[config.mk]
export PLATFORM = ihp-sg13g2
export DESIGN_NAME = mc_controller
export DESIGN_NICKNAME = d
export VERILOG_FILES = /design/src/rtl/mc_pkg.sv /design/src/rtl/mc_alu_decode.sv /design/src/rtl/mc_controller.sv
export SDC_FILE = /design/constraint.sdc
export NUM_CORES = 1
export LEC_CHECK = 0
export ABC_AREA = 1
export BUFFER_PORTS_ARGS = -buffer_cell sg13g2_buf_1
export CAP_MARGIN = 20
export CORE_UTILIZATION = 25
export DETAILED_ROUTE_END_ITERATION = 6
export PLACE_DENSITY = 0.49
export SYNTH_ARGS = -nofsm -noshare
export SYNTH_HDL_FRONTEND = slang
export SYNTH_SLANG_ARGS = --single-unit
export TNS_END_PERCENT = 20
[constraint.sdc]
create_clock -name clk -period 2.1 [get_ports clk]
set_input_delay 0.315 -clock clk [delete_from_list [all_inputs] [get_ports clk]]
set_output_delay 0.315 -clock clk [all_outputs]
set_load 0.05 [all_outputs]
[src/rtl/mc_pkg.sv]
// Shared types and encodings for the multicycle TF controller.
// Holds the state enum, the instruction field codes, the ALU/pc_en codes and the decode-step helper.
package mc_pkg;

    typedef enum logic [4:0] {
        S_PCINC,  S_FETCH,  S_DECODE, S_RTYPE,  S_ITYPE,  S_MOV,
        S_SCOND,  S_LSH,    S_LSHI,   S_SAR,    S_LUI,    S_MOVI,
        S_WB,     S_LOAD,   S_LD_WB,  S_STORE,  S_ST_DONE,
        S_JCOND,  S_JC_PC,  S_BCOND,  S_BR_PC,  S_JAL,    S_JAL_PC,
        S_ERR
    } state_t;

    // Every datapath strobe/select except the parametric-width alu_op.
    typedef struct packed {
        logic [1:0] pc_en;
        logic       pc_src;
        logic       ir_en;
        logic       mdr_en;
        logic       rf_we;
        logic       out_en;
        logic       b_sel;
        logic       ext_imm;
        logic       shift_arith;
        logic       mem_req;
        logic       mem_we;
        logic       mem_adr_sel;
        logic [1:0] a_sel;
        logic [1:0] rf_wsel;
        logic [1:0] out_sel;
        logic [1:0] shamt_sel;
        logic [1:0] shsrc_sel;
    } ctrl_t;

    localparam logic [3:0] OP_RTYPE  = 4'b0000;
    localparam logic [3:0] OP_MEM    = 4'b0100;
    localparam logic [3:0] OP_SHIFT  = 4'b1000;
    localparam logic [3:0] OP_BCOND  = 4'b1100;
    localparam logic [3:0] OP_LUI    = 4'b1111;
    localparam logic [3:0] OP_MOVI   = 4'b1011;

    localparam logic [3:0] EXT_MOV   = 4'b1101;
    localparam logic [3:0] EXT_LOAD  = 4'b0000;
    localparam logic [3:0] EXT_STORE = 4'b0100;
    localparam logic [3:0] EXT_SCOND = 4'b1101;
    localparam logic [3:0] EXT_JCOND = 4'b1100;
    localparam logic [3:0] EXT_LSH   = 4'b0100;
    localparam logic [3:0] EXT_SAR   = 4'b1000;

    // ALU function field, shared by R-type opcode_ext and I-type opcode.
    localparam logic [3:0] FN_AND    = 4'b0001;
    localparam logic [3:0] FN_OR     = 4'b0010;
    localparam logic [3:0] FN_XOR    = 4'b0011;
    localparam logic [3:0] FN_ADD    = 4'b0101;
    localparam logic [3:0] FN_ADDU   = 4'b0110;
    localparam logic [3:0] FN_ADDC   = 4'b0111;
    localparam logic [3:0] FN_SUB    = 4'b1001;
    localparam logic [3:0] FN_SUBC   = 4'b1010;
    localparam logic [3:0] FN_CMP    = 4'b1011;

    localparam logic [2:0] ALU_CMP   = 3'd0;
    localparam logic [2:0] ALU_AND   = 3'd1;
    localparam logic [2:0] ALU_OR    = 3'd2;
    localparam logic [2:0] ALU_ADD   = 3'd3;
    localparam logic [2:0] ALU_ADDC  = 3'd4;
    localparam logic [2:0] ALU_SUB   = 3'd5;
    localparam logic [2:0] ALU_SUBC  = 3'd6;
    localparam logic [2:0] ALU_XOR   = 3'd7;

    localparam logic [1:0] PC_HOLD   = 2'b00;
    localparam logic [1:0] PC_PCINC  = 2'b01;
    localparam logic [1:0] PC_LOAD   = 2'b10;
    localparam logic [1:0] PC_INC    = 2'b11;

    function automatic state_t decode_next(logic [3:0] op, logic [3:0] ext);
        state_t s;
        case (op)
            OP_RTYPE: s = (ext == EXT_MOV) ? S_MOV : S_RTYPE;
            OP_MEM: begin
                case (ext)
                    EXT_LOAD:  s = S_LOAD;
                    EXT_STORE: s = S_STORE;
                    EXT_SCOND: s = S_SCOND;
                    EXT_JCOND: s = S_JCOND;
                    default:   s = S_JAL;
                endcase
            end
            OP_SHIFT: begin
                case (ext)
                    EXT_LSH: s = S_LSH;
                    EXT_SAR: s = S_SAR;
                    default: s = S_LSHI;
                endcase
            end
            OP_BCOND: s = S_BCOND;
            OP_LUI:   s = S_LUI;
            OP_MOVI:  s = S_MOVI;
            default:  s = S_ITYPE;
        endcase
        return s;
    endfunction

endpackage

[src/rtl/mc_alu_decode.sv]
// Combinational ALU-function decode: R-type uses opcode_ext, I-type uses opcode.
// ADDC has no immediate form, so the I-type slot falls back to ADD.
module mc_alu_decode
    import mc_pkg::*;
#(
    parameter int ALU_OP_W = 5
) (
    input  logic [3:0]          opcode,
    input  logic [3:0]          opcode_ext,
    input  logic                is_rtype,
    output logic [ALU_OP_W-1:0] alu_op
);

    logic [3:0] fn;
    logic [2:0] code;

    always_comb begin
        fn = is_rtype ? opcode_ext : opcode;
        case (fn)
            FN_CMP:          code = ALU_CMP;
            FN_AND:          code = ALU_AND;
            FN_OR:           code = ALU_OR;
            FN_XOR:          code = ALU_XOR;
            FN_ADD, FN_ADDU: code = ALU_ADD;
            FN_ADDC:         code = is_rtype ? ALU_ADDC : ALU_ADD;
            FN_SUB:          code = ALU_SUB;
            FN_SUBC:         code = ALU_SUBC;
            default:         code = ALU_ADD;
        endcase
        alu_op = ALU_OP_W'(code);
    end

endmodule

[src/rtl/mc_controller.sv]
// Multicycle fetch/decode/execute/writeback controller for the 16-bit TF datapath,
// with a memory handshake, per-access wait timeout, fetch stall and retired-instruction count.
module mc_controller
    import mc_pkg::*;
#(
    parameter int WIDTH       = 16,
    parameter int ALU_OP_W    = 5,
    parameter int MEM_TIMEOUT = 15,
    parameter int TO_W        = 4,
    parameter int CNT_W       = 16
) (
    input  logic                clk,
    input  logic                reset,
    input  logic                stall,
    input  logic                mem_ready,
    input  logic [3:0]          opcode,
    input  logic [3:0]          opcode_ext,
    input  logic [WIDTH-1:0]    cond_codes,
    output logic [1:0]          pc_en,
    output logic                pc_src,
    output logic                ir_en,
    output logic                mdr_en,
    output logic                rf_we,
    output logic                out_en,
    output logic                b_sel,
    output logic                ext_imm,
    output logic                shift_arith,
    output logic                mem_req,
    output logic                mem_we,
    output logic                mem_adr_sel,
    output logic [1:0]          a_sel,
    output logic [1:0]          rf_wsel,
    output logic [1:0]          out_sel,
    output logic [1:0]          shamt_sel,
    output logic [1:0]          shsrc_sel,
    output logic [ALU_OP_W-1:0] alu_op,
    output logic                mem_err,
    output logic [CNT_W-1:0]    retired_cnt
);

    // state            | meaning
    // PCINC            | post-reset PC step, then fetch
    // FETCH            | instruction read (held while stall)
    // DECODE           | route on opcode/opcode_ext
    // RTYPE..MOVI      | single-cycle execute, then WB
    // WB / LD_WB       | register write + PC increment, retire
    // LOAD/STORE/ST_DONE | data access and its completion
    // JCOND/JC_PC, BCOND/BR_PC, JAL/JAL_PC | target compute, then PC update + retire
    // ERR              | memory timeout, frozen until reset

    state_t                state, state_next;
    logic [TO_W-1:0]       wait_cnt, wait_next;
    logic                  wait_expired;
    logic                  retire;
    logic                  is_rtype;
    logic                  unused_cc;
    logic [ALU_OP_W-1:0]   alu_dec, alu_c;
    ctrl_t                 ctrl_c, ctrl;

    mc_alu_decode #(.ALU_OP_W(ALU_OP_W)) u_alu_decode (
        .opcode     (opcode),
        .opcode_ext (opcode_ext),
        .is_rtype   (is_rtype),
        .alu_op     (alu_dec)
    );

    assign is_rtype     = (state == S_RTYPE);
    assign wait_expired = (wait_cnt == TO_W'(MEM_TIMEOUT));
    assign unused_cc    = ^cond_codes[WIDTH-1:1];

    always_comb begin
        state_next = state;
        ctrl_c     = '0;
        alu_c      = '0;
        retire     = 1'b0;
        case (state)
            S_PCINC: begin
                ctrl_c.pc_en = PC_PCINC;
                state_next   = S_FETCH;
            end
            S_FETCH: begin
                if (!stall) begin
                    ctrl_c.mem_req = 1'b1;
                    ctrl_c.ir_en   = mem_ready;
                    if (mem_ready)         state_next = S_DECODE;
                    else if (wait_expired) state_next = S_ERR;
                end
            end
            S_DECODE: state_next = decode_next(opcode, opcode_ext);
            S_RTYPE, S_ITYPE: begin
                ctrl_c.a_sel   = 2'd1;
                ctrl_c.b_sel   = 1'b1;
                ctrl_c.out_sel = 2'd1;
                ctrl_c.out_en  = 1'b1;
                alu_c          = alu_dec;
                state_next     = S_WB;
            end
            S_MOV: begin
                ctrl_c.shsrc_sel = 2'd2;
                ctrl_c.shamt_sel = 2'd3;
                ctrl_c.out_en    = 1'b1;
                state_next       = S_WB;
            end
            S_SCOND: begin
                ctrl_c.out_sel = 2'd2;
                ctrl_c.out_en  = 1'b1;
                state_next     = S_WB;
            end
            S_LSH: begin
                ctrl_c.out_en = 1'b1;
                state_next    = S_WB;
            end
            S_LSHI: begin
                ctrl_c.shamt_sel = 2'd1;
                ctrl_c.ext_imm   = 1'b1;
                ctrl_c.out_en    = 1'b1;
                state_next       = S_WB;
            end
            S_SAR: begin
                ctrl_c.shift_arith = 1'b1;
                ctrl_c.out_en      = 1'b1;
                state_next         = S_WB;
            end
            S_LUI: begin
                ctrl_c.shamt_sel = 2'd2;
                ctrl_c.shsrc_sel = 2'd1;
                ctrl_c.out_en    = 1'b1;
                state_next       = S_WB;
            end
            S_MOVI: begin
                ctrl_c.shamt_sel = 2'd3;
                ctrl_c.shsrc_sel = 2'd1;
                ctrl_c.out_en    = 1'b1;
                state_next       = S_WB;
            end
            S_WB: begin
                ctrl_c.rf_wsel = 2'd1;
                ctrl_c.rf_we   = 1'b1;
                ctrl_c.pc_en   = PC_INC;
                retire         = 1'b1;
                state_next     = S_FETCH;
            end
            S_LOAD: begin
                ctrl_c.mem_req     = 1'b1;
                ctrl_c.mem_adr_sel = 1'b1;
                ctrl_c.mdr_en      = mem_ready;
                if (mem_ready)         state_next = S_LD_WB;
                else if (wait_expired) state_next = S_ERR;
            end
            S_LD_WB: begin
                ctrl_c.rf_we = 1'b1;
                ctrl_c.pc_en = PC_INC;
                retire       = 1'b1;
                state_next   = S_FETCH;
            end
            S_STORE: begin
                ctrl_c.mem_req     = 1'b1;
                ctrl_c.mem_we      = 1'b1;
                ctrl_c.mem_adr_sel = 1'b1;
                if (mem_ready)         state_next = S_ST_DONE;
                else if (wait_expired) state_next = S_ERR;
            end
            S_ST_DONE: begin
                ctrl_c.pc_en = PC_INC;
                retire       = 1'b1;
                state_next   = S_FETCH;
            end
            S_JCOND: begin
                ctrl_c.shamt_sel = 2'd3;
                ctrl_c.shsrc_sel = 2'd2;
                ctrl_c.out_en    = 1'b1;
                state_next       = S_JC_PC;
            end
            S_JC_PC: begin
                ctrl_c.pc_src = cond_codes[0];
                ctrl_c.pc_en  = PC_LOAD;
                retire        = 1'b1;
                state_next    = S_FETCH;
            end
            S_BCOND: begin
                ctrl_c.shamt_sel = 2'd3;
                ctrl_c.shsrc_sel = 2'd1;
                ctrl_c.out_en    = 1'b1;
                state_next       = S_BR_PC;
            end
            S_BR_PC: begin
                ctrl_c.pc_src = cond_codes[0];
                ctrl_c.pc_en  = PC_INC;
                retire        = 1'b1;
                state_next    = S_FETCH;
            end
            S_JAL: begin
                ctrl_c.shamt_sel = 2'd3;
                ctrl_c.shsrc_sel = 2'd2;
                ctrl_c.out_en    = 1'b1;
                ctrl_c.rf_wsel   = 2'd2;
                ctrl_c.rf_we     = 1'b1;
                state_next       = S_JAL_PC;
            end
            S_JAL_PC: begin
                ctrl_c.pc_src = 1'b1;
                ctrl_c.pc_en  = PC_LOAD;
                retire        = 1'b1;
                state_next    = S_FETCH;
            end
            S_ERR: state_next = S_ERR;
            default: begin
                ctrl_c.pc_en = PC_HOLD;
                state_next   = S_PCINC;
            end
        endcase
    end

    // Outputs are forced low while reset is held so a pending memory request drops at once.
    assign ctrl   = reset ? '0 : ctrl_c;
    assign alu_op = reset ? '0 : alu_c;

    assign pc_en       = ctrl.pc_en;
    assign pc_src      = ctrl.pc_src;
    assign ir_en       = ctrl.ir_en;
    assign mdr_en      = ctrl.mdr_en;
    assign rf_we       = ctrl.rf_we;
    assign out_en      = ctrl.out_en;
    assign b_sel       = ctrl.b_sel;
    assign ext_imm     = ctrl.ext_imm;
    assign shift_arith = ctrl.shift_arith;
    assign mem_req     = ctrl.mem_req;
    assign mem_we      = ctrl.mem_we;
    assign mem_adr_sel = ctrl.mem_adr_sel;
    assign a_sel       = ctrl.a_sel;
    assign rf_wsel     = ctrl.rf_wsel;
    assign out_sel     = ctrl.out_sel;
    assign shamt_sel   = ctrl.shamt_sel;
    assign shsrc_sel   = ctrl.shsrc_sel;

    // Any state change restarts the wait budget; stalled fetch cycles leave it untouched.
    always_comb begin
        if (state_next != state)
            wait_next = '0;
        else if (ctrl.mem_req && !mem_ready)
            wait_next = wait_cnt + 1'b1;
        else
            wait_next = wait_cnt;
    end

    always_ff @(posedge clk or posedge reset) begin
        if (reset) begin
            state       <= S_PCINC;
            wait_cnt    <= '0;
            retired_cnt <= '0;
            mem_err     <= 1'b0;
        end else begin
            state    <= state_next;
            wait_cnt <= wait_next;
            if (retire)
                retired_cnt <= retired_cnt + 1'b1;
            if (state_next == S_ERR)
                mem_err <= 1'b1;
        end
    end

endmodule

After elaboration in Yosys (flattened, before gate mapping)
Index checks and enable logic that the tools add are counted.
Word-level totals
  memories: 0
  bits in latches: 0
  output and inout port bits: 45
  input bits: 28
  word-level logic and storage cells: 105
  memory bits (writable): 0
  ROM bits: 0
  register bits: 26
Operators by class
  equality and inequality tests: 42
  bitwise gates (word level): 0
  muxes and demuxes: 38
  div/mod/pow operators: 0
  shift-type cells: 0
  $mul: 0
  magnitude comparators: 0
  $add $sub $neg: 2
  reductions and logical operators: 19
Operators with widths (number)
  $pmux W5 S10: 1
  $eq A5 B5 Y1 const B: 9
  $eq A4 B4 Y1 const B: 11
  $eq A5 B4 Y1 const B: 8
  $mux W5: 6
  $pmux W5 S6: 1
  $mux W23: 1
  $pmux W3 S7: 1
  $eq A5 B3 Y1 const B: 4
  $pmux W5 S4: 1
  $add A16 B1 Y16 const B: 1
  $mux W1: 13
  $eq A4 B3 Y1 const B: 3
  $mux W4: 3
  $pmux W2 S2: 3
  $pmux W2 S3: 2
  $reduce_or A12 Y1: 1
  $eq A5 B2 Y1 const B: 2
  $mux W3: 3
  $reduce_or A3 Y1: 3
  $reduce_or A9 Y1: 1
  $eq A4 B2 Y1 const B: 2
  $logic_not A4 Y1: 2
  $pmux W4 S2: 1
  other kinds (14): 18

Logic depth before layout (Yosys ltp)
Gate-level depths: netlist of run 1.
  word-level depth: 7
  depth in mapped cells: 12
  mapped depth without buffers: 12

By module
From an unflattened synthesis of run 1, not the netlist that was laid out.
Second synthesis, totals
  cell total of the unflattened synthesis: 328
  area total of the unflattened synthesis: 3940.8 um^2
Modules (own cells, without submodules)
  mc_controller: cells an instance 284, instances 1, area each 3572.5 um^2, sequential area each 1273.7 um^2
  mc_alu_decode: cells an instance 44, instances 1, area each 368.3 um^2, sequential area each 0.0 um^2

Worst setup path before layout of run 1
Ideal clock, no wire load.
  kind: in2out
  from: input reset
  to: output shamt_sel[1]
  buffers on the path: 0
  data arrival time: 1.841 ns
  path slack: -0.056 ns
  cell stages on the path: 5
  data required time: 1.785 ns
  cell sequence: inv_1 > nand2_1 > nor3_1 > inv_1 > nand2b_1
Between the ends
  longest elaborated chain between the ends: 1
RTL lines
  start, declared: RTL line mc_controller.sv:13  | input logic reset,
  $mux W23: RTL line mc_controller.sv:215  | assign ctrl = reset ? '0 : ctrl_c;
  end, declared: RTL line mc_controller.sv:34  | output logic [1:0] shamt_sel,
Every way passes these cells.

Final worst setup path of run 1
  from: register state[1]
  to: output alu_op[1]
Between the ends
  longest elaborated chain between the ends: 6
  elaborated cells on any way between the ends: 15
  classes of those cells: eq/ne: 9; mux: 5; reduce/logical: 1
RTL lines
  start, declared: RTL line mc_controller.sv:51  | state_t state, state_next;
  start signal, assigned: RTL line mc_controller.sv:253  | state <= state_next;
  $eq A5 B2 Y1: RTL line mc_controller.sv:67, mc_controller.sv:76
  $mux W4: RTL line mc_alu_decode.sv:18  | fn = is_rtype ? opcode_ext : opcode;
  $eq A4 B4 Y1, or another cell as far along: RTL line mc_alu_decode.sv:19  | case (fn)
  $pmux W3 S7: RTL line mc_alu_decode.sv:19
  $mux W3 *: RTL line mc_controller.sv:76  | case (state)
  $mux W5 *: RTL line mc_controller.sv:216  | assign alu_op = reset ? '0 : alu_c;
  end, declared: RTL line mc_controller.sv:36  | output logic [ALU_OP_W-1:0] alu_op,
Mark *: on every way between the ends. The rest lies on a longest branch, timed or not.

==> results.toml, run 1 <==
[clock_network]
tritoncts = "built"
htreeDepth = 2
clkSlewWorstSetupHoldPaths_ns = 0.05
cts_root_buffer = "buf_4"
cts_made_buffers = 5
cts_resized = 0
holdBufCountCts = 0
cts_setup_buffers = 0
clock_sink_count = 26
worstSkewPairLatency_ns = 0.19
cts_buffer_depth = 2

[final_layout]
area_delta_synth_final_pct = 13.26
antenna_cells = 0
final_cells = 360
drive_above_1_share_pct = 8.611
stdcell_area_sq_mm = 0.004139
fin_util_pct = 29.32
final_nets = 388

[timing]
slew_headroom_pct = 89.47
finalHoldWorstSlack_ns = 0.2828
hold_violations = 0
setup_viol = 0
skew_ns = 0.001434
report.final.slew_viol_count = 0
drv_fanout = 0
fin_crit_ns = 1.898
fin_crit_sh_pct = 90.36
worst_pin_slew_ns = 0.2641
grt_setup_unrepaired = "no"
fmax_mhz = 527.0
setup_slack_ns = 0.2024
tns_ns = 0

[route]
wl_per_cell_um = 21.67
metal4_length_um = 33
vias = 1981
wl_metal2_um = 4307
remaining_drc_errors = 0
viasPerCell = 5.503
drt-total-wl_um = 7800
wl_metal3_um = 3459
first_pass_iters = 4
ant_nets = 0
first_iter_violations = 88

[global_routing]
grt_max_degree = 9
grt_antenna_before_repair = 0
grt_pass1_vias = 2093
grt.total_usage_pct = 4.500
grt_first_pass_wirelength_um = 12710
grt_overflow = 0

[worst_setup_path]
cp_top_family = "simple AND/OR/NAND/NOR gates"
critPathKind = "flop to output port"
slowest_delay_ns = 0.24
crit_slowest_cell = "nand3b_1"
cp.arrival_ns = 1.58
required_ns = 1.78
critPathMaxFanout = 6
cp-start-kind = "flop"
cp_cell_sequence = "nand2_2, nand3b_1, buf_1, o21ai_1, nand2_1, or2_1, a21oi_1, buf_2"
crit_path_end_kind = "output port"
path_buf_inv = 2

[place]
place_inst = 353
hpwl_um = 6659
place_worst_setup_slack_ns = 0.3571
port_buffers = 54
postPlaceCellArea_sq_mm = 0.004050
gp_congestion = 0.4939

[synth]
synth_common_cells = "nand2_1, nor2_1, inv_1"
yosysWarnings = 1
synth_area_per_cell_sq_um = 12.43
ys_top_cells_by_area = "dfrbpq_1, nand2_1, nor2_1"
synth_area_sq_mm = 0.003654
synthFlopType = "dfrbpq_1"
synth.largest_area_cell = "dfrbpq_1"
synth_most_common_cell = "nand2_1"
ys_seq_area_share_pct = 34.86
synth.top_cell.area_share_pct = 34.86
syn_inst = 294
ys_ff_latch = 26
ys_types = 30

[flow_run]
maxCapViolCount = 0

[floorplanning]
die_w_um = 155.9
placeableCoreArea_sq_mm = 0.01412
die_h_um = 155.9
taps = 0
io_pins = 73
initial_core_util_pct = 25.88
dieArea_sq_mm = 0.02430
rows = 31

[power_and_ir_drop]
irDropWorstVdd_mv = 3.179
p_per_area_mw_per_mm2 = 217.7
power_uw = 901.0
p_leak_nw = 633.8

[outcome]
status = "finished clean"

[worst_hold_path]
min_path_type = "flop to flop"
-- path summary, 6_finish.rpt --
kind                               start  cells past startpoint         endpoint  slack [ns]
worst max-delay path            state[1]                      8        alu_op[1]        0.20
worst min-delay path             mem_err                      1          mem_err        0.28
worst max register to register  state[3]                     10  retired_cnt[13]        0.51
worst min register to register   mem_err                      1          mem_err        0.28
max in group asynchronous          reset                      4   retired_cnt[6]        1.23
min in group asynchronous          reset                      3      wait_cnt[3]        0.60
-- metal layers --
metal,vias up,share of wire [%],GRT usage (%)
Metal5,-,0,0
Metal4,0,0.42,0
Metal3,10,44,7.051
Metal2,882,55,11.43
Metal1,1089,-,-
-- logic make-up (layout without fill, tap and decap cells) --
| group | after synthesis | after routing | synth area share (%) |
|---|---|---|---|
| buffers and inverters | 43 | 107 | 8.391 |
| AO/OA/AOI/OAI | 31 | 31 | 8.538 |
| XOR/XNOR | 20 | 20 | 7.945 |
| other | 1 | 3 | 0.1986 |
| AND/OR/NAND/NOR | 173 | 173 | 40.07 |
| flip-flops | 26 | 26 | 34.86 |
-- flip-flops by register name, summed over array words and instances, names as in the netlist --
name and count:
retired_cnt 16, state 5, wait_cnt 4, mem_err 1
-- report_power, final --
group	switching, mW	internal, mW	total [mW]
Combinational	0.0360	0.0146	0.0506
Clock	0.106	0.0910	0.198
Sequential	0	0.653	0.653
Total	0.142	0.758	0.901
-- worst register-to-register path, delay by kind of cell, from the launching register on --
kind | cells | stage delay, ns
AOI/OAI and AO/OA | 1 | 0.08
buffers and inverters | 3 | 0.35
xor gates and xnor gates | 1 | 0.09
and+or+nand+nor | 5 | 0.76
DFF | 1 | 0.19
-- placed cells by master, fill, tap and decap left out, types with 2 or more instances in the layout --
| cell type | instances |
|---|---|
| xnor2_1 | 14 |
| nand2_2 | 4 |
| buf_1 | 62 |
| a21oi_1 | 14 |
| buf_4 | 5 |
| nor3_1 | 18 |
| xor2_1 | 6 |
| nand3b_1 | 2 |
| a22oi_1 | 2 |
| a21oi_2 | 2 |
| tielo | 3 |
| buf_2 | 3 |
| nand4_1 | 3 |
| nand2_1 | 58 |
| nand3_1 | 22 |
| a21o_1 | 3 |
| dfrbpq_1 | 26 |
| nor2_2 | 8 |
| nand2b_1 | 8 |
| inv_1 | 33 |
| nor3_2 | 5 |
| inv_2 | 3 |
| nor2_1 | 37 |
| nor2b_1 | 5 |
| o21ai_1 | 9 |
-- final cells by class --
type	instances	area [sq um]
inverters	35	208.7
clock buffers	5	72.58
flip-flops and latches	26	1274
multi-input cells	224	2074
repair buffers	65	477.2
fillers	981	9979
clock inverters	2	10.89
tie cells	3	21.77
Note: power is estimated with default switching activity, not from simulation.
==> inputs of run 2 (changes only) <==
Settings changed: ABC_AREA 1 to default, PLACE_DENSITY 0.49 to 0.48.
==> run 2 against run 1 <==
Sequential share of layout area down 1.4 points. Combinational power rose to 21 times the previous value. Via count up 8.0%. Setup slack worse by 0.016 ns. First-iteration DRC count up 81%. Final cell count down 3.6%. Wire length up 10%. Critical path depth down 1.
==> results.toml, run 2 <==
[timing]
drv_fanout = 0
fmax_mhz = 522.7
fin_crit_ns = 1.913
grt_setup_unrepaired = "no"
report.final.slew_viol_count = 0
skew_ns = 0.004726
worst_pin_slew_ns = 0.3159
setup_viol = 0
hold_violations = 0
slew_headroom_pct = 87.40
tns_ns = 0
fin_crit_sh_pct = 91.11

[route]
ant_nets = 0
wl_metal3_um = 3941
viasPerCell = 6.167
remaining_drc_errors = 0
first_iter_violations = 159
drt-total-wl_um = 8606
wl_metal2_um = 4433
first_pass_iters = 4
metal4_length_um = 232
vias = 2140
wl_per_cell_um = 24.80

[clock_network]
htreeDepth = 2
cts_made_buffers = 5
holdBufCountCts = 0
cts_setup_buffers = 0
clock_sink_count = 26
cts_resized = 0
tritoncts = "built"
worstSkewPairLatency_ns = 0.19
clkSlewWorstSetupHoldPaths_ns = 0.05
cts_root_buffer = "buf_4"
cts_buffer_depth = 2

[place]
postPlaceCellArea_sq_mm = 0.004248
hpwl_um = 7189
port_buffers = 54
gp_congestion = 0.5201

[power_and_ir_drop]
pwr-share-comb_pct = 49.6
internal_power_mw = 1.200
p_leak_nw = 679.4
p_per_area_mw_per_mm2 = 484.6
switching_power_uw = 898.0
p_clk_share_pct = 9.1
swShare_pct = 42.79
irDropWorstVdd_mv = 5.419
pwr-share-seq_pct = 41.3

[synth]
ys_top_cells_by_area = "dfrbpq_1, xnor2_1, nor2_1"
ys_ff_latch = 26
yosysWarnings = 1
synth_most_common_cell = "dfrbpq_1"
syn_inst = 283
synth.largest_area_cell = "dfrbpq_1"
synth_common_cells = "dfrbpq_1, nor2_1, nand2_1"
ys_types = 36
ys_seq_area_share_pct = 32.20
synthFlopType = "dfrbpq_1"
synth_area_per_cell_sq_um = 13.98
synth_area_sq_mm = 0.003955
synth.top_cell.area_share_pct = 32.20

[global_routing]
grt_max_degree = 9
grt_overflow = 0
grt_antenna_before_repair = 0
grt.total_usage_pct = 4.563
grt_first_pass_wirelength_um = 14140
grt_pass1_vias = 2225

[flow_run]
maxCapViolCount = 0

[final_layout]
nFillCells = 1073
area_delta_synth_final_pct = 9.495
drive_above_1_share_pct = 4.323
regMostFlops = "retired_cnt"
stdcell_area_sq_mm = 0.004331
final_nets = 375
reg.largest.list = "retired_cnt: 16 flops, state: 5 flops, wait_cnt: 4 flops"
largest_reg_flops = 16
mostFrequentLayoutCells = "buf_1, dfrbpq_1, nor2_1"
antenna_cells = 0
final_common_cell = "buf_1"

[floorplanning]
io_pins = 73
die_w_um = 160.8
initial_core_util_pct = 26.10
placeableCoreArea_sq_mm = 0.01515
rows = 32
dieArea_sq_mm = 0.02585
die_h_um = 160.8
taps = 0

[outcome]
status = "finished clean"

[worst_setup_path]
crit_slowest_cell = "dfrbpq_1"
critPathMaxFanout = 8
r2r_slack_ns = 0.44
crit_path_end_kind = "output port"
cp_cell_sequence = "buf_1, inv_1, nor2_1, nor2_1, nor4_1, or2_1, buf_1"
slowest_delay_ns = 0.26
cp.arrival_ns = 1.60
critPathKind = "flop to output port"
required_ns = 1.78
cp-start-kind = "flop"

[worst_hold_path]
min_path_type = "flop to flop"
## run 2: changes by cell type after synthesis, sizes merged, moves of 6 or more
cell	change
or2	+6
inv	-26
nor2	-19
buf	+14
nor4	+15
nor3	-10
nand2	-41
o21ai	+8
nand3	-9
and2	+9
## run 2: kinds of logic after synthesis
logic type / count (synthesis) / synth area share [%]
other: 1 / 0.1835
DFF: 26 / 32.20
xor gates and xnor gates: 27 / 9.909
AOI/OAI and AO/OA: 48 / 12.70
and+or+nand+nor: 148 / 35.46
buffers and inverters: 31 / 8.624
muxes: 2 / 0.9175
## run 2: metrics by stage
stage          std cells  utilization (%)  worst slack, ns  hold WS [ns]  total power, mW
3_5_place_dp         340            28.03           0.4061        0.2721            1.920
5_1_grt              347            28.58          0.02011        0.3093            2.249
3_3_place_gp         340            28.03           0.3961        0.2685            1.925
6_report             347            28.58           0.1867        0.2847            2.099
4_1_cts              347            28.58           0.1758        0.2872            2.115
2_1_floorplan        285                -         0.005918        0.3150            1.729
## run 2: layout make-up
class | count | area, sq um | share of cell area (%)
sequential | 26 | 1274 | 29.41
multi-input combinational | 225 | 2344 | 54.13
inverter | 9 | 48.99 | 1.131
clock buffer | 5 | 72.58 | 1.676
timing repair buffer | 77 | 558.8 | 12.90
tie | 3 | 21.77 | 0.5027
clock inverter | 2 | 10.89 | 0.2514
## run 2: layer usage
| layer | track usage, % | part of all wire [%] |
|---|---|---|
| Metal4 | 0 | 2.7 |
| Metal2 | 11.32 | 52 |
| Metal3 | 7.380 | 46 |
| Metal5 | 0 | 0 |
## run 2: power by group through the flow
stage | Combinational [mW] | Sequential (mW) | Clock, mW
final | 1.04 | 0.867 | 0.191
after global routing | 1.15 | 0.883 | 0.214
after CTS | 1.04 | 0.871 | 0.201
after detailed placement | 1.04 | 0.880 | 0
after global placement | 1.04 | 0.881 | 0
after floorplan | 0.812 | 0.917 | 0
## run 2: final timing paths
check | from | endpoint | cells past startpoint
max in group asynchronous | reset | retired_cnt[2] | 5
worst min-delay path | retired_cnt[15] | retired_cnt[15] | 1
worst min register to register | retired_cnt[15] | retired_cnt[15] | 1
worst max register to register | state[2] | wait_cnt[3] | 8
worst max-delay path | state[0] | shamt_sel[1] | 7
min in group asynchronous | reset | state[0] | 3
## run 2: critical path: cells and delay by family, from the launching register on
| family | cells | cell delay (ns) |
|---|---|---|
| simple gates | 4 | 0.60 |
| buf+inv | 3 | 0.54 |
| flops | 1 | 0.26 |
==> inputs of run 3 (changes only) <==
--- a/config.mk
+++ b/config.mk
@@ -7,5 +7,5 @@
 export LEC_CHECK = 0
 export BUFFER_PORTS_ARGS = -buffer_cell sg13g2_buf_1
-export CAP_MARGIN = 20
+export CAP_MARGIN = 25
 export CORE_UTILIZATION = 25
 export DETAILED_ROUTE_END_ITERATION = 6
==> constraint.sdc (replaced) <==
create_clock -name clk -period 2.1 [get_ports clk]
set_input_delay 0.21 -clock clk [delete_from_list [all_inputs] [get_ports clk]]
set_output_delay 0.21 -clock clk [all_outputs]
set_load 0.05 [all_outputs]
==> run 3 against run 2 <==
Register-to-register slack better by 0.06 ns. Combinational power hardly changed. Hold slack worse by 0.0019 ns. Wire length hardly changed. Design area is 0.25% lower. Non-clock buffer count is 2 lower. Largest cell class unchanged. Highest routed layer is now Metal5.
==> results.toml, run 3 (synthesized netlist as in run 2, its figures left out) <==
[route]
remaining_drc_errors = 0
vias = 2112
wl_per_cell_um = 24.93
viasPerCell = 6.122
first_iter_violations = 134
first_pass_iters = 4
drt-total-wl_um = 8601
ant_nets = 0

[clock_network]
htreeDepth = 2
tritoncts = "built"
clock_sink_count = 26
cts_made_buffers = 5
holdBufCountCts = 0
cts_resized = 0
worstSkewPairLatency_ns = 0.19
cts_setup_buffers = 0
cts_buffer_depth = 2
clkSlewWorstSetupHoldPaths_ns = 0.05
cts_root_buffer = "buf_4"

[worst_setup_path]
startpoint = "state[2]"
cp.arrival_ns = 1.59
required_ns = 1.89
r2r_slack_ns = 0.50
critPathMaxFanout = 7
cp-start-kind = "flop"
crit_path_end_kind = "output port"
r2r-start = "state[2]"
critPathKind = "flop to output port"
reg2reg_to = "wait_cnt[3]"
worstRegToRegCells = 8

[final_layout]
drive_above_1_share_pct = 4.928
mostFrequentLayoutCells = "buf_1, dfrbpq_1, nor2_1"
largest_reg_flops = 16
final_common_cell = "buf_1"
antenna_cells = 0
final_nets = 373
area_delta_synth_final_pct = 9.220
reg.largest.list = "retired_cnt: 16 flops, state: 5 flops, wait_cnt: 4 flops"
nFillCells = 1080
regMostFlops = "retired_cnt"
final_cells = 345

[floorplanning]
rows = 32
placeableCoreArea_sq_mm = 0.01515
die_w_um = 160.8
dieArea_sq_mm = 0.02585
taps = 0
initial_core_util_pct = 26.10
die_h_um = 160.8
io_pins = 73

[place]
hpwl_um = 7178
port_buffers = 54
place_worst_setup_slack_ns = 0.5039
place_inst = 338
gp_congestion = 0.5121

[timing]
setup_viol = 0
skew_ns = 0.001358
setup_slack_ns = 0.3005
fmax_mhz = 555.7
fin_crit_ns = 1.799
report.final.slew_viol_count = 0
grt_setup_unrepaired = "no"
slew_headroom_pct = 83.65
tns_ns = 0
drv_fanout = 0
hold_violations = 0
fin_crit_sh_pct = 85.69
worst_pin_slew_ns = 0.4101

[worst_hold_path]
min_path_type = "flop to flop"
holdPathEnd = "retired_cnt[15]"
min_path_cells = 1
min_from = "retired_cnt[15]"

[outcome]
status = "finished clean"

[power_and_ir_drop]
power_mw = 2.095
p_per_area_mw_per_mm2 = 484.9
p_leak_nw = 681.6
irDropWorstVdd_mv = 9.414

[global_routing]
grt_first_pass_wirelength_um = 13900
grt_pass1_vias = 2199
grt_max_degree = 9
grt_antenna_before_repair = 0
grt_overflow = 0
grt.total_usage_pct = 4.536

[flow_run]
maxCapViolCount = 0
run 3: changes by cell type in the layout (fill, tap and decap cells not counted):
cell and delta:
buf_2 +2, buf_1 -4
run 3: worst max-delay path by stage:
stage	endpoint	slack, ns
finish	alu_op[0]	0.30
global route	alu_op[0]	0.11
CTS	alu_op[0]	0.26
detailed placement	alu_op[0]	0.50
global placement	wait_cnt[3]	0.53
floorplan	alu_op[0]	0.11
run 3: metrics by stage:
| step | utilization (%) | cell area [sq um] | hold WS [ns] |
|---|---|---|---|
| global route | 28.51 | 4320 | 0.3031 |
| floorplan | - | 3981 | 0.3150 |
| CTS | 28.51 | 4320 | 0.2875 |
| global placement | 27.96 | 4237 | 0.2693 |
| finish | 28.51 | 4320 | 0.2828 |
| detailed placement | 27.96 | 4237 | 0.2744 |
run 3: power breakdown:
group | internal [mW] | total (mW) | switching [mW]
clock | 0.0908 | 0.194 | 0.102
combinational | 0.318 | 1.03 | 0.708
sequential | 0.794 | 0.875 | 0.0814
run 3: area by class of cell:
cell class | instances | area, sq um | area share, %
clock buffers | 5 | 72.58 | 1.680
inverters | 9 | 48.99 | 1.134
flip-flops and latches | 26 | 1274 | 29.48
multi-input cells | 225 | 2344 | 54.26
tie cells | 3 | 21.77 | 0.5040
repair buffers | 75 | 547.9 | 12.68
clock inverters | 2 | 10.89 | 0.2520
run 3: layer usage:
metal	up-vias	GRT usage [%]	wire [um]
Metal3	51	7.340	3861
Metal1	1124	-	-
Metal5	-	0	12
Metal4	2	0	277
Metal2	935	11.25	4450
run 3: worst max-delay path: stages, from the launching register on:
cell,delay (ns)
dfrbpq_1,0.28
inv_1,0.17
nor3_1,0.13
a21oi_1,0.05
nor4_1,0.34
and3_1,0.21
buf_1,0.22
